## src/rtl/strike_tracker.sv

```systemverilog
// Per-channel strike counters with lockout threshold, global saturating total and lowest-locked-slot encoder.
// All state registered, one-cycle latency; no backpressure: strikes on locked or cleared channels are dropped.
module strike_tracker #(
   parameter int NUM_CH    = 4,
   parameter int CNT_W     = 4,
   parameter int TOT_W     = 8,
   parameter int WRAP_MODE = 0,
   parameter int IDX_W     = (NUM_CH > 1) ? $clog2(NUM_CH) : 1
) (
   input  logic                    clk,
   input  logic                    rst,
   input  logic                    en,
   input  logic [NUM_CH-1:0]       strike_flag,
   input  logic [NUM_CH-1:0]       clear,
   input  logic                    clear_all,
   input  logic [CNT_W-1:0]        threshold,
   output logic [NUM_CH*CNT_W-1:0] count_flat,
   output logic [NUM_CH-1:0]       locked,
   output logic [NUM_CH-1:0]       lock_pulse,
   output logic [NUM_CH-1:0]       ovf,
   output logic [TOT_W-1:0]        total_strikes,
   output logic                    any_locked,
   output logic                    all_locked,
   output logic [IDX_W-1:0]        first_locked_idx
);

   localparam int PC_W  = $clog2(NUM_CH + 1);
   localparam int SUM_W = TOT_W + PC_W;
   localparam logic [CNT_W-1:0] CNT_MAX = '1;
   localparam logic [SUM_W-1:0] TOT_MAX = {{PC_W{1'b0}}, {TOT_W{1'b1}}};

   logic [NUM_CH-1:0][CNT_W-1:0] cnt_q, cnt_d;
   logic [NUM_CH-1:0]            locked_q, locked_d;
   logic [NUM_CH-1:0]            pulse_q, pulse_d;
   logic [NUM_CH-1:0]            ovf_q, ovf_d;
   logic [NUM_CH-1:0]            clr_eff;
   logic [NUM_CH-1:0]            accept;
   logic [TOT_W-1:0]             total_q, total_d;
   logic [PC_W-1:0]              n_acc;
   logic [SUM_W-1:0]             sum;

   assign clr_eff = clear | {NUM_CH{clear_all}};

   always_comb begin
      cnt_d    = cnt_q;
      ovf_d    = ovf_q;
      locked_d = '0;
      pulse_d  = '0;
      accept   = '0;
      n_acc    = '0;
      for (int i = 0; i < NUM_CH; i++) begin
         accept[i] = en & strike_flag[i] & ~clr_eff[i] & ~locked_q[i];
         if (clr_eff[i]) begin
            cnt_d[i] = '0;
            ovf_d[i] = 1'b0;
         end else if (accept[i]) begin
            if (cnt_q[i] == CNT_MAX) begin
               ovf_d[i] = 1'b1;
               if (WRAP_MODE != 0) cnt_d[i] = '0;
            end else begin
               cnt_d[i] = cnt_q[i] + 1'b1;
            end
         end
         // Lock is re-evaluated every cycle so a lowered threshold catches existing counts.
         locked_d[i] = ~clr_eff[i] & (locked_q[i] | ((threshold != '0) && (cnt_d[i] >= threshold)));
         pulse_d[i]  = locked_d[i] & ~locked_q[i];
         n_acc       = n_acc + PC_W'(accept[i]);
      end
      sum = SUM_W'(total_q) + SUM_W'(n_acc);
      if (clear_all)
         total_d = '0;
      else if (sum > TOT_MAX)
         total_d = '1;
      else
         total_d = TOT_W'(sum);
   end

   always_ff @(posedge clk or negedge rst) begin
      if (!rst) begin
         cnt_q    <= '0;
         locked_q <= '0;
         pulse_q  <= '0;
         ovf_q    <= '0;
         total_q  <= '0;
      end else begin
         cnt_q    <= cnt_d;
         locked_q <= locked_d;
         pulse_q  <= pulse_d;
         ovf_q    <= ovf_d;
         total_q  <= total_d;
      end
   end

   always_comb begin
      first_locked_idx = '0;
      for (int i = NUM_CH - 1; i >= 0; i--) begin
         if (locked_q[i]) first_locked_idx = IDX_W'(i);
      end
   end

   assign count_flat    = cnt_q;
   assign locked        = locked_q;
   assign lock_pulse    = pulse_q;
   assign ovf           = ovf_q;
   assign total_strikes = total_q;
   assign any_locked    = |locked_q;
   assign all_locked    = &locked_q;

endmodule

```

## config.mk

```make
export PLATFORM = asap7
export DESIGN_NAME = strike_tracker
export DESIGN_NICKNAME = d
export VERILOG_FILES = /design/src/rtl/strike_tracker.sv
export SDC_FILE = /design/constraint.sdc
export NUM_CORES = 1
export LEC_CHECK = 0
export ABC_AREA = 1
export BUFFER_PORTS_ARGS = -buffer_cell BUFx2_ASAP7_75t_R
export CORE_ASPECT_RATIO = 1.5
export CORE_UTILIZATION = 56
export CORNER = WC
export DETAILED_ROUTE_END_ITERATION = 12
export GPL_ROUTABILITY_DRIVEN = 0
export GPL_TIMING_DRIVEN = 0
export PLACE_DENSITY = 0.79
export REMOVE_ABC_BUFFERS = 1
export SETUP_SLACK_MARGIN = 5.0
export SKIP_CTS_REPAIR_TIMING = 1
export SLEW_MARGIN = 40
export SYNTH_ARGS = -nofsm -noshare
export SYNTH_HDL_FRONTEND = slang
export SYNTH_SLANG_ARGS = --single-unit
```

## constraint.sdc

```tcl
# times in ps, capacitances in fF
create_clock -name clk -period 1070 [get_ports clk]
set_input_delay 321 -clock clk [delete_from_list [all_inputs] [get_ports clk]]
set_output_delay 321 -clock clk [all_outputs]
set_load 2 [all_outputs]
```

Word level (Yosys, flattened, before mapping)
Index checks and enable logic that the tools add are counted.
W data, S select, Z words.
{"block": "totals", "word_cells": 110, "output_inout_bits": 40, "ff_bits": 36}
{"block": "op_classes", "n_reduce_logical": 19, "addsub": 8, "muxes": 30, "bitwise": 33, "eq_ne": 4, "magnitude_cmp": 5}
{"op": "$mux W4", "count": 12}
{"op": "$and A1 B1 Y1", "count": 20}
{"op": "$add A4 B1 Y4 const B", "count": 4}
{"op": "$eq A4 B4 Y1 const B", "count": 4}
{"op": "$ge A4 B4 Y1", "count": 4}
{"op": "$mux W8", "count": 2}
{"op": "$reduce_bool A2 Y1", "count": 8}
{"op": "$mux W1", "count": 12}
{"op": "$add A8 B3 Y9", "count": 1}
{"op": "$gt A9 B8 Y1 const B", "count": 1}
{"op": "$mux W2", "count": 4}
{"op": "$not A1 Y1", "count": 8}
{"op": "$reduce_and A2 Y1", "count": 4}
{"op": "$logic_and A1 B1 Y1", "count": 4}
{"op": "$or A1 B1 Y1", "count": 4}
{"op": "$or A4 B4 Y4", "count": 1}
{"op": "$reduce_and A4 Y1", "count": 1}
{"op": "$reduce_bool A4 Y1", "count": 1}
{"op": "$reduce_or A4 Y1", "count": 1}
{"op": "$add A2 B1 Y3", "count": 1}
{"op": "$add A3 B1 Y3", "count": 1}
{"op": "$add A1 B1 Y2", "count": 1}

Depth between registers and ports, before layout
Gate-level depths: netlist (run 1).
{"block": "depth", "depth_word": 11, "depth_mapped": 13}

Least setup slack after synthesis (run 1)
OpenSTA, ideal clock, no wires.
{"block": "synth_path", "path_kind": "input to register", "from": "in clear_all", "to": "reg total_q[0] (netlist: total_strikes[0])", "arrival_time_ps": 883.4, "required_time_ps": 1035.7, "cell_stages": 13, "n_path_buf": 1, "setup_slack_ps": 152.3, "path_cell_list": "BUFx12f -> NOR2x2 -> NAND2x2 -> NOR2x2 -> FAx1 -> FAx1 -> INVx1 -> FAx1 -> INVx1 -> OR5x1 -> INVx1 -> AND3x1 -> OA21x2"}
{"block": "synth_between", "elab_chain_cells": 11, "elab_cells_between_ends": 20, "classes_between": "4 x add/sub; 1 x order compare; 2 x mux; 13 x bitwise"}
{"element": "from (decl)", "line": "15", "rtl": "input logic clear_all,"}
{"element": "$or A4 B4 Y4", "line": "42", "rtl": "assign clr_eff = clear | {NUM_CH{clear_all}};"}
{"element": "$not A1 Y1", "line": "52", "rtl": "accept[i] = en & strike_flag[i] & ~clr_eff[i] & ~locked_q[i];"}
{"element": "$and A1 B1 Y1 (2 in series)", "line": "52"}
{"element": "$add A1 B1 Y2", "line": "67", "rtl": "n_acc = n_acc + PC_W'(accept[i]);"}
{"element": "$add A2 B1 Y3", "line": "67"}
{"element": "$add A3 B1 Y3", "line": "67"}
{"element": "$add A8 B3 Y9", "line": "69", "rtl": "sum = SUM_W'(total_q) + SUM_W'(n_acc);"}
{"element": "$gt A9 B8 Y1", "line": "72", "rtl": "else if (sum > TOT_MAX)"}
{"element": "$mux W8", "line": "72"}
{"element": "$mux W8 (*)", "line": "70", "rtl": "if (clear_all)"}
{"element": "named net total_d[0]", "line": "38", "rtl": "logic [TOT_W-1:0] total_q, total_d;"}
{"element": "to (signal assigned)", "line": "90", "rtl": "total_q <= total_d;"}
{"element": "to (decl)", "line": "38"}
The timed path passes the listed nets; every way through them passes the cells marked *.
A chain may end at the register's enable or synchronous reset.

Final worst setup path (run 1)
{"block": "layout_path", "from": "in clear_all", "to": "reg total_q[2] (netlist: total_strikes[2])"}
The elaborated chain is that of the path after synthesis.

==> impl_metrics.env, run 1 <==
export IMPL_status="complete, no violations"
export IMPL_setup_ws_ps=96.5
export IMPL_fin_crit_ps=974
export IMPL_seq_area_frac_synth_pct=37.2
export IMPL_grt_busiest_layer="M3"
export IMPL_n_antenna_cell=0
export IMPL_r2r_start="locked[0]$_DFF_PN0_"
export IMPL_power_total_uw=46.8
export IMPL_cp_num_buf_inv=4
export IMPL_synth_ff_type="DFFASRHQNx1"
export IMPL_cts_buffers_inserted=5
export IMPL_p_leak_nw=487
export IMPL_synth_async_reset_ratio_pct=100
export IMPL_root_buffer="BUFx2"
export IMPL_die_h_um=11.9
export IMPL_drtIter0Drc=39
export IMPL_grt_use_total_pct=8.59
export IMPL_final_antenna_net_count=0
export IMPL_place_inst=430
export IMPL_area_growth_pct=20.9
export IMPL_min_path_type="register to register"
export IMPL_synth_seq_cells=36
export IMPL_final_common_cell="BUFx2"
export IMPL_final_nets=384
export IMPL_num_rows=36
export IMPL_start_kind="input pin"
export IMPL_clk_path_buf_depth=2
export IMPL_gr_usage_m3_pct=19.3
export IMPL_critPathKind="input pin to register"
export IMPL_synth_comb_area_leader="simple AND/OR/NAND/NOR gates"
export IMPL_setup_tns_final_ps=0
export IMPL_grt_pass1_wl_um=1130
export IMPL_yosysUniqueCellTypes=33
export IMPL_dpl_hpwl_um=545
export IMPL_hold_violations=0
export IMPL_h_tree_depth=2
export IMPL_ioPinCount=56
export IMPL_critPathMaxFanout=9
export IMPL_gr_usage_m4_pct=2.45
export IMPL_portBuffers=55
export IMPL_critical_path_required_ps=1116
export IMPL_yosys_area_top_type="DFFASRHQNx1"
export IMPL_syn_area_um2=36.7
export IMPL_internal_power_uw=29.4
export IMPL_synth_fa_ha_area_share_pct=2.03
export IMPL_timing_fmax_mhz=1030
export IMPL_clock_power_share_pct=39.7
export IMPL_yosys_area_top_type_share_pct=37.2
export IMPL_grt_pass1_vias=2553
export IMPL_clkSinkCount=36
export IMPL_postSynthAreaPerCell_um2=0.133
export IMPL_cts_tree="built"
export IMPL_drive_gt1_share_pct=31.2
export IMPL_path_clk_slew_ps=49
export IMPL_drt_total_wl_um=666
export IMPL_grt_max_degree=37
export IMPL_ys_warn_count=1
export IMPL_netlist_instances=275
export IMPL_via_per_inst=5.91
export IMPL_p_comb_share_pct=21.8
export IMPL_synth_area_leaders="DFFASRHQNx1 37%, AOI21x1 9.9%, OAI21x1 7.3%"
export IMPL_m2_usage_pct=17.1
export IMPL_netSwitchingFraction_pct=36.1
export IMPL_cpPeakStageDelay_ps=125
export IMPL_critPathLaunch="clear_all"
export IMPL_drt_pass1_iter_count=2
export IMPL_drc=0
export IMPL_p_per_area_nw_per_um2=1050
export IMPL_slowest_stage="FAx1"
export IMPL_fp_coreArea_um2=63.5
export IMPL_final_cell_mix="59 x BUFx2, 55 x INVx1, 36 x DFFASRHQNx1, 36 x TIEHIx1, 31 x AOI21x1"
export IMPL_wire_per_inst_um=1.52
export IMPL_crit_family="simple AND/OR/NAND/NOR gates"
export IMPL_clock_latency_ps=77
export IMPL_finalCritPeriodShare_pct=91.0
export IMPL_synth_compound_gate_area_share_pct=22.1
export IMPL_synth_simple_area_share_pct=25.0
export IMPL_power_switching_uw=16.9
export IMPL_initial_core_util_pct=57.8
export IMPL_die_w_um=8.61
export IMPL_place_ws_ps=10.3
export IMPL_tightest_slew_ps=171
export IMPL_worstHoldStart="ovf[3]$_DFFE_PN0P_"
export IMPL_crit_arrival_ps=1020
export IMPL_dieArea_um2=103
export IMPL_seqPwrFrac_pct=38.6
export IMPL_crit_chain="BUFx2 -> NOR2x2 -> NAND2x2 -> NOR2x2 -> FAx1 -> FAx1 -> INVx1 -> FAx1 -> INVx1 -> OR5x1 -> INVx1 -> AND3x1 -> OA21x2"
export IMPL_finalSetupViolations=0
export IMPL_vias=2583
export IMPL_grt_overflow=0
export IMPL_synth_xor_area_share_pct=4.37
export IMPL_endpoint_kind="register"
export IMPL_maxCapViolations=0
export IMPL_clock_skew_ps=8.60
export IMPL_rsz0062_at_grt="no"
export IMPL_layout_cells_non_filler=437
export IMPL_worst_ir_drop_vdd_mv=0.428
export IMPL_maxSlewHeadroom_pct=46.5
export IMPL_drv_slew=0
cell usage after synthesis (all sizes together) (5+ instances only):
| cell | count |
|---|---|
| AND2 | 18 |
| OAI21 | 23 |
| DFFASRHQN | 36 |
| XOR2 | 8 |
| OR3 | 5 |
| INV | 59 |
| BUF | 7 |
| NAND2 | 25 |
| AOI21 | 31 |
| NAND3 | 5 |
| AND3 | 5 |
| NOR2 | 23 |
stage by stage:
stage | utilization, % | cell area [um^2] | hold slack (ps)
3_3_place_gp | 68.7 | 43.6 | 82.3
6_report | 69.9 | 44.4 | 82.9
2_1_floorplan | - | 37.5 | 80.1
5_1_grt | 69.9 | 44.4 | 85.3
4_1_cts | 69.9 | 44.4 | 83.0
3_5_place_dp | 68.7 | 43.7 | 83.4
state kept, by name, summed over array words and instances (netlist names):
| register | flops |
|---|---|
| count_flat | 16 |
| lock_pulse | 4 |
| locked | 4 |
| ovf | 4 |
| total_strikes | 8 |
cell families (layout without fill, tap and decap cells):
| kind of cell | Yosys count | count (layout) |
|---|---|---|
| and+or+nand+nor | 88 | 88 |
| AOI/OAI and AO/OA | 70 | 70 |
| buffers and inverters | 66 | 121 |
| DFF | 36 | 36 |
| xor gates and xnor gates | 10 | 10 |
| adders and majority gates | 4 | 4 |
| other | 1 | 36 |
per-layer routing:
metal  vias to the layer above  share of wire [%]  routed length [um]
M1                        1004                  -                   -
M2                        1432                 35                 235
M3                         127                 52                 349
M4                          20                8.4                  56
M5                           0                3.6                  24
M6                           0                  0                   0
M7                           -                  0                   0
power groups by stage:
stage | clock network, mW | logic [mW] | registers, mW
CTS | 0.0188 | 0.0102 | 0.0180
finish | 0.0186 | 0.0102 | 0.0180
global placement | 0 | 0.0101 | 0.0186
detailed placement | 0 | 0.0102 | 0.0186
floorplan | 0 | 0.00704 | 0.0186
global route | 0.0198 | 0.0108 | 0.0181
area by class of cell:
| type | instances | area, um^2 |
|---|---|---|
| Sequential cell | 36 | 13.6 |
| Tap cell | 72 | 2.10 |
| Multi-Input combinational cell | 172 | 19.6 |
| Timing Repair Buffer | 55 | 4.02 |
| Tie cell | 36 | 1.57 |
| Clock buffer | 7 | 0.714 |
| Inverter | 59 | 2.68 |
| Fill cell | 371 | 19.1 |
worst paths after layout:
check                                        endpoint  slack (ps)  depth (start not counted)
max                        total_strikes[2]$_DFF_PN0_          96                         13
min                                ovf[3]$_DFFE_PN0P_          83                          1
max reg2reg                total_strikes[2]$_DFF_PN0_         331                         11
min reg2reg                        ovf[3]$_DFFE_PN0P_          83                          1
max in group asynchronous     lock_pulse[3]$_DFF_PN0_         762                          1
min in group asynchronous     count_flat[5]$_DFF_PN0_         259                          1
Note: power is estimated with default switching activity, not from simulation.
==> inputs of run 2 (changes only) <==
--- a/config.mk
+++ b/config.mk
@@ -7,8 +7,10 @@
 export LEC_CHECK = 0
 export ABC_AREA = 1
 export BUFFER_PORTS_ARGS = -buffer_cell BUFx2_ASAP7_75t_R
+export CELL_PAD_IN_SITES_DETAIL_PLACEMENT = 1
+export CELL_PAD_IN_SITES_GLOBAL_PLACEMENT = 1
 export CORE_ASPECT_RATIO = 1.5
-export CORE_UTILIZATION = 56
+export CORE_UTILIZATION = 44
 export CORNER = WC
 export DETAILED_ROUTE_END_ITERATION = 12
 export GPL_ROUTABILITY_DRIVEN = 0
==> impl_metrics.env, run 2 (synthesized netlist as in run 1, its figures left out) <==
export IMPL_die_h_um=13.2
export IMPL_crit_chain="BUFx2 -> NOR2x2 -> NAND2x2 -> NOR2x2 -> FAx1 -> FAx1 -> INVx1 -> FAx1 -> INVx1 -> OR5x1 -> INVx1 -> AND3x1 -> OA21x2"
export IMPL_grt_overflow=0
export IMPL_internal_power_uw=31.3
export IMPL_path_clk_slew_ps=31
export IMPL_clock_latency_ps=81
export IMPL_area_growth_pct=22.0
export IMPL_dieArea_um2=125
export IMPL_tightest_slew_ps=179
export IMPL_grt_pass1_wl_um=1210
export IMPL_maxCapViolations=0
export IMPL_root_buffer="BUFx4"
export IMPL_cpPeakStageDelay_ps=115
export IMPL_crit_family="simple AND/OR/NAND/NOR gates"
export IMPL_r2r_start="locked[0]$_DFF_PN0_"
export IMPL_die_w_um=9.46
export IMPL_critPathKind="input pin to register"
export IMPL_p_per_area_nw_per_um2=1100
export IMPL_slowest_stage="FAx1"
export IMPL_drt_pass1_iter_count=3
export IMPL_critPathMaxFanout=9
export IMPL_finalCritPeriodShare_pct=89.1
export IMPL_dpl_hpwl_um=613
export IMPL_grt_use_total_pct=7.70
export IMPL_setup_tns_final_ps=0
export IMPL_clkSinkCount=36
export IMPL_clock_power_share_pct=42.3
export IMPL_h_tree_depth=2
export IMPL_clock_skew_ps=4.88
export IMPL_n_antenna_cell=0
export IMPL_worstHoldStart="ovf[3]$_DFFE_PN0P_"
export IMPL_cts_tree="built"
export IMPL_worst_ir_drop_vdd_mv=0.641
export IMPL_power_switching_uw=17.3
export IMPL_final_common_cell="BUFx2"
export IMPL_netSwitchingFraction_pct=35.2
export IMPL_finalSetupViolations=0
export IMPL_portBuffers=55
export IMPL_final_antenna_net_count=0
export IMPL_wire_per_inst_um=1.66
export IMPL_maxSlewHeadroom_pct=44.2
export IMPL_seqPwrFrac_pct=36.9
export IMPL_fp_coreArea_um2=81.9
export IMPL_drv_slew=0
export IMPL_fin_util_pct=54.7
export IMPL_clk_path_buf_depth=2
export IMPL_largest_reg_flops=16
export IMPL_num_rows=41
export IMPL_final_nets=384
export IMPL_p_comb_share_pct=20.8
export IMPL_drc=0
export IMPL_critical_path_required_ps=1122
export IMPL_placed_area_um2=43.9
export IMPL_critPathLaunch="clear_all"
export IMPL_fin_crit_ps=953
export IMPL_timing_fmax_mhz=1050
export IMPL_initial_core_util_pct=44.8
export IMPL_drtIter0Drc=43
export IMPL_min_path_type="register to register"
export IMPL_drive_gt1_share_pct=31.4
export IMPL_grt_max_degree=37
export IMPL_crit_arrival_ps=1006
export IMPL_drt_total_wl_um=742
export IMPL_rsz0062_at_grt="no"
export IMPL_cp_num_buf_inv=4
export IMPL_vias=2567
export IMPL_endpoint_kind="register"
export IMPL_p_leak_nw=490
export IMPL_status="complete, no violations"
export IMPL_final_cell_mix="56 x BUFx2, 55 x INVx1, 36 x DFFASRHQNx1, 36 x TIEHIx1, 31 x AOI21x1"
export IMPL_hold_violations=0
export IMPL_grt_pass1_vias=2601
export IMPL_cts_buffers_inserted=5
export IMPL_ioPinCount=56
export IMPL_via_per_inst=5.73
export IMPL_power_total_uw=49.1
export IMPL_hold_worst_slack_ps=84.1
export IMPL_final_area_um2=44.8
export IMPL_start_kind="input pin"
[run 2: cell count changes in the layout (fill, tap and decap cells not counted)]
cell / before / now
BUFx2: 59 / 56
BUFx8: 2 / 1
BUFx4: 0 / 5
[run 2: final timing paths]
kind,slack (ps),depth (start not counted),endpoint
worst max-delay path,117,13,total_strikes[1]$_DFF_PN0_
worst min-delay path,84,1,ovf[3]$_DFFE_PN0P_
worst max register to register,356,11,total_strikes[1]$_DFF_PN0_
worst min register to register,84,1,ovf[3]$_DFFE_PN0P_
max in group asynchronous,760,1,count_flat[9]$_DFF_PN0_
min in group asynchronous,257,1,count_flat[0]$_DFF_PN0_
[run 2: layout make-up]
type / count / area (um^2)
Inverter: 59 / 2.68
Tie cell: 36 / 1.57
Tap cell: 82 / 2.39
Multi-Input combinational cell: 172 / 19.6
Sequential cell: 36 / 13.6
Fill cell: 622 / 37.1
Clock buffer: 8 / 0.831
Timing Repair Buffer: 55 / 4.02
[run 2: worst reg2reg max path: cells and delay by family, from the launching register on]
family	cells	stage delay, ps
flops	1	126
fa+ha+maj	3	229
compound gates	1	40
buf+inv	3	82
simple gates	4	209
[run 2: routing by layer]
layer	wire length, um	vias to the layer above	GRT usage [%]
M6	0	0	0
M3	398	117	17.0
M7	0	-	0
M1	-	1005	-
M5	23	0	2.70
M4	60	23	3.02
M2	260	1422	14.7
[run 2: power by group through the flow]
stage / registers [mW] / clock network [mW] / logic, mW
finish: 0.0181 / 0.0208 / 0.0102
floorplan: 0.0186 / 0 / 0.00704
global route: 0.0181 / 0.0223 / 0.0108
CTS: 0.0181 / 0.0214 / 0.0103
global placement: 0.0186 / 0 / 0.0102
detailed placement: 0.0187 / 0 / 0.0103
[run 2: per-stage QoR]
stage | instances | setup slack [ps]
3_3_place_gp | 440 | 31.7
5_1_grt | 448 | 93.3
6_report | 448 | 117
3_5_place_dp | 440 | 26.8
4_1_cts | 448 | 116
2_1_floorplan | 303 | 182
==> inputs of run 3 (changes only) <==
--- a/config.mk
+++ b/config.mk
@@ -5,17 +5,16 @@
 export SDC_FILE = /design/constraint.sdc
 export NUM_CORES = 1
 export LEC_CHECK = 0
-export ABC_AREA = 1
 export BUFFER_PORTS_ARGS = -buffer_cell BUFx2_ASAP7_75t_R
 export CELL_PAD_IN_SITES_DETAIL_PLACEMENT = 1
 export CELL_PAD_IN_SITES_GLOBAL_PLACEMENT = 1
 export CORE_ASPECT_RATIO = 1.5
-export CORE_UTILIZATION = 44
+export CORE_UTILIZATION = 35
 export CORNER = WC
 export DETAILED_ROUTE_END_ITERATION = 12
 export GPL_ROUTABILITY_DRIVEN = 0
 export GPL_TIMING_DRIVEN = 0
-export PLACE_DENSITY = 0.79
+export PLACE_DENSITY = 0.65
 export REMOVE_ABC_BUFFERS = 1
 export SETUP_SLACK_MARGIN = 5.0
 export SKIP_CTS_REPAIR_TIMING = 1
==> impl_metrics.env, run 3 <==
export IMPL_root_buffer="BUFx4"
export IMPL_area_growth_pct=23.4
export IMPL_die_h_um=14.4
export IMPL_synth_comb_area_leader="simple AND/OR/NAND/NOR gates"
export IMPL_min_path_type="register to register"
export IMPL_portBuffers=55
export IMPL_synth_fa_ha_area_share_pct=2.81
export IMPL_crit_arrival_ps=979
export IMPL_yosysMostFrequentCell="INVx1"
export IMPL_synth_async_reset_ratio_pct=100
export IMPL_endpoint_kind="register"
export IMPL_critical_path_required_ps=1117
export IMPL_final_antenna_net_count=0
export IMPL_setup_tns_final_ps=0
export IMPL_drtIter0Drc=48
export IMPL_cpPeakStageDelay_ps=103
export IMPL_via_per_inst=6.17
export IMPL_drt_total_wl_um=837
export IMPL_grt_pass1_wl_um=1370
export IMPL_fill_cells=697
export IMPL_synth_area_leaders="DFFASRHQNx1 38%, INVx1 7.4%, OR3x1 5.1%"
export IMPL_largest_reg_flops=16
export IMPL_final_cell_mix="61 x INVx1, 54 x BUFx2, 36 x DFFASRHQNx1, 36 x TIEHIx1, 21 x OR3x1"
export IMPL_hold_worst_slack_ps=83.1
export IMPL_num_rows=45
export IMPL_grt_overflow=0
export IMPL_yosys_area_top_type_share_pct=38.1
export IMPL_drive_gt1_share_pct=32.0
export IMPL_ys_warn_count=1
export IMPL_fin_crit_ps=931
export IMPL_rsz0062_at_grt="no"
export IMPL_die_w_um=10.3
export IMPL_hold_violations=0
export IMPL_wire_per_inst_um=1.85
export IMPL_maxSlewHeadroom_pct=52.8
export IMPL_maxCapViolations=0
export IMPL_synth_compound_gate_area_share_pct=21.4
export IMPL_tightest_slew_ps=151
export IMPL_rrSetupSlack_ps=325
export IMPL_seqPwrFrac_pct=36.2
export IMPL_yosysUniqueCellTypes=42
export IMPL_crit_chain="BUFx3 -> NOR2x1 -> AND2x2 -> FAx1 -> FAx1 -> INVx1 -> MAJx2 -> OR3x1 -> OR3x1 -> OR3x1 -> AOI21x1"
export IMPL_netSwitchingFraction_pct=35.1
export IMPL_clock_latency_ps=81
export IMPL_synth_xor_area_share_pct=1.34
export IMPL_clock_skew_ps=5.02
export IMPL_timing_fmax_mhz=1070
export IMPL_syn_area_um2=35.8
export IMPL_grt_use_total_pct=7.20
export IMPL_worstHoldStart="ovf[3]$_DFFE_PN0P_"
export IMPL_h_tree_depth=2
export IMPL_slowest_stage="FAx1"
export IMPL_crit_top_cell="OR3x1"
export IMPL_r2r_start="locked[0]$_DFF_PN0_"
export IMPL_power_total_uw=50.1
export IMPL_p_comb_share_pct=20.5
export IMPL_cts_tree="built"
export IMPL_critPathLaunch="clear_all"
export IMPL_status="complete, no violations"
export IMPL_power_switching_uw=17.6
export IMPL_ioPinCount=56
export IMPL_vias=2789
export IMPL_path_clk_slew_ps=34
export IMPL_postSynthAreaPerCell_um2=0.131
export IMPL_dieArea_um2=148
export IMPL_start_kind="input pin"
export IMPL_clkSinkCount=36
export IMPL_netlist_instances=274
export IMPL_p_leak_nw=473
export IMPL_p_per_area_nw_per_um2=1130
export IMPL_cts_buffers_inserted=5
export IMPL_drt_pass1_iter_count=3
export IMPL_synth_simple_area_share_pct=25.1
export IMPL_critPathKind="input pin to register"
export IMPL_grt_pass1_vias=2795
export IMPL_seq_area_frac_synth_pct=38.1
export IMPL_final_nets=380
export IMPL_worst_ir_drop_vdd_mv=0.483
export IMPL_clk_path_buf_depth=2
export IMPL_drc=0
export IMPL_grt_max_degree=37
export IMPL_synth_seq_cells=36
export IMPL_critPathMaxFanout=27
export IMPL_drv_slew=0
export IMPL_clock_power_share_pct=43.3
export IMPL_n_antenna_cell=0
export IMPL_finalSetupViolations=0
export IMPL_internal_power_uw=32.1
export IMPL_finalCritPeriodShare_pct=87.0
export IMPL_yosys_top_cells_count="61 x INVx1, 36 x DFFASRHQNx1, 21 x OR3x1"
export IMPL_yosys_area_top_type="DFFASRHQNx1"
export IMPL_fp_coreArea_um2=99.7
export IMPL_dpl_hpwl_um=653
export IMPL_initial_core_util_pct=35.9
export IMPL_final_common_cell="INVx1"
export IMPL_synth_ff_type="DFFASRHQNx1"
run 3: changes by cell type after synthesis, sizes merged, moves of 7 or more:
| cell | previous run | this run |
|---|---|---|
| NAND2 | 25 | 9 |
| XOR2 | 8 | 1 |
| AOI21 | 31 | 9 |
| OR3 | 5 | 21 |
| OAI21 | 23 | 6 |
| OA21 | 4 | 11 |
| NOR2 | 23 | 14 |
| AND2 | 18 | 11 |
| OR2 | 0 | 7 |
run 3: final timing paths:
| path | end | cells after the start |
|---|---|---|
| max reg2reg | total_strikes[4]$_DFF_PN0_ | 11 |
| min in group asynchronous | locked[2]$_DFF_PN0_ | 1 |
| min reg2reg | ovf[3]$_DFFE_PN0P_ | 1 |
| min | ovf[3]$_DFFE_PN0P_ | 1 |
| max | total_strikes[4]$_DFF_PN0_ | 11 |
| max in group asynchronous | count_flat[4]$_DFF_PN0_ | 3 |
run 3: kinds of logic (layout without fill, tap and decap cells):
group	Yosys count	after routing
compound gates	59	59
buf+inv	75	128
fa+ha+maj	6	6
flops	36	36
simple gates	94	94
other cells	1	36
xor+xnor	3	3
run 3: per-layer routing:
layer  vias up  global-route usage (%)  wire (um)
M7           -                       0          0
M6           0                       0          0
M5           0                    2.63         33
M4          39                    1.93         48
M3         129                    16.6        461
M2        1560                    13.5        294
M1        1061                       -          -
run 3: worst max-delay path: cells and delay by family:
kind,cells,cell delay [ps]
simple gates,5,309
compound gates,1,21
buf+inv,2,111
fa+ha+maj,3,208
run 3: power by group through the flow:
| stage | combinational [mW] | clock, mW | sequential [mW] |
|---|---|---|---|
| after detailed placement | 0.00990 | 0 | 0.0187 |
| final | 0.0103 | 0.0217 | 0.0181 |
| after global placement | 0.00982 | 0 | 0.0187 |
| after floorplan | 0.00599 | 0 | 0.0186 |
| after CTS | 0.00992 | 0.0224 | 0.0181 |
| after global routing | 0.0109 | 0.0232 | 0.0181 |
run 3: per-stage QoR:
| step | instances | utilization, % | setup slack [ps] | instance area [um^2] |
|---|---|---|---|---|
| 6_report | 452 | 44.3 | 139 | 44.2 |
| 5_1_grt | 452 | 44.3 | 114 | 44.2 |
| 4_1_cts | 450 | 43.9 | 139 | 43.7 |
| 3_5_place_dp | 442 | 43.0 | 49.6 | 42.9 |
| 3_3_place_gp | 442 | 43.0 | 7.71 | 42.9 |
| 2_1_floorplan | 297 | - | 215 | 36.2 |
run 3: layout make-up:
class	instances	area, um^2	share of cell area, %
clock inverters	1	0.0729	0.165
tie cells	36	1.57	3.56
multi-input cells	162	18.1	41.0
flip-flops and latches	36	13.6	30.9
repair buffers	57	4.51	10.2
clock buffers	7	0.787	1.78
inverters	63	2.87	6.50
well taps	90	2.62	5.94
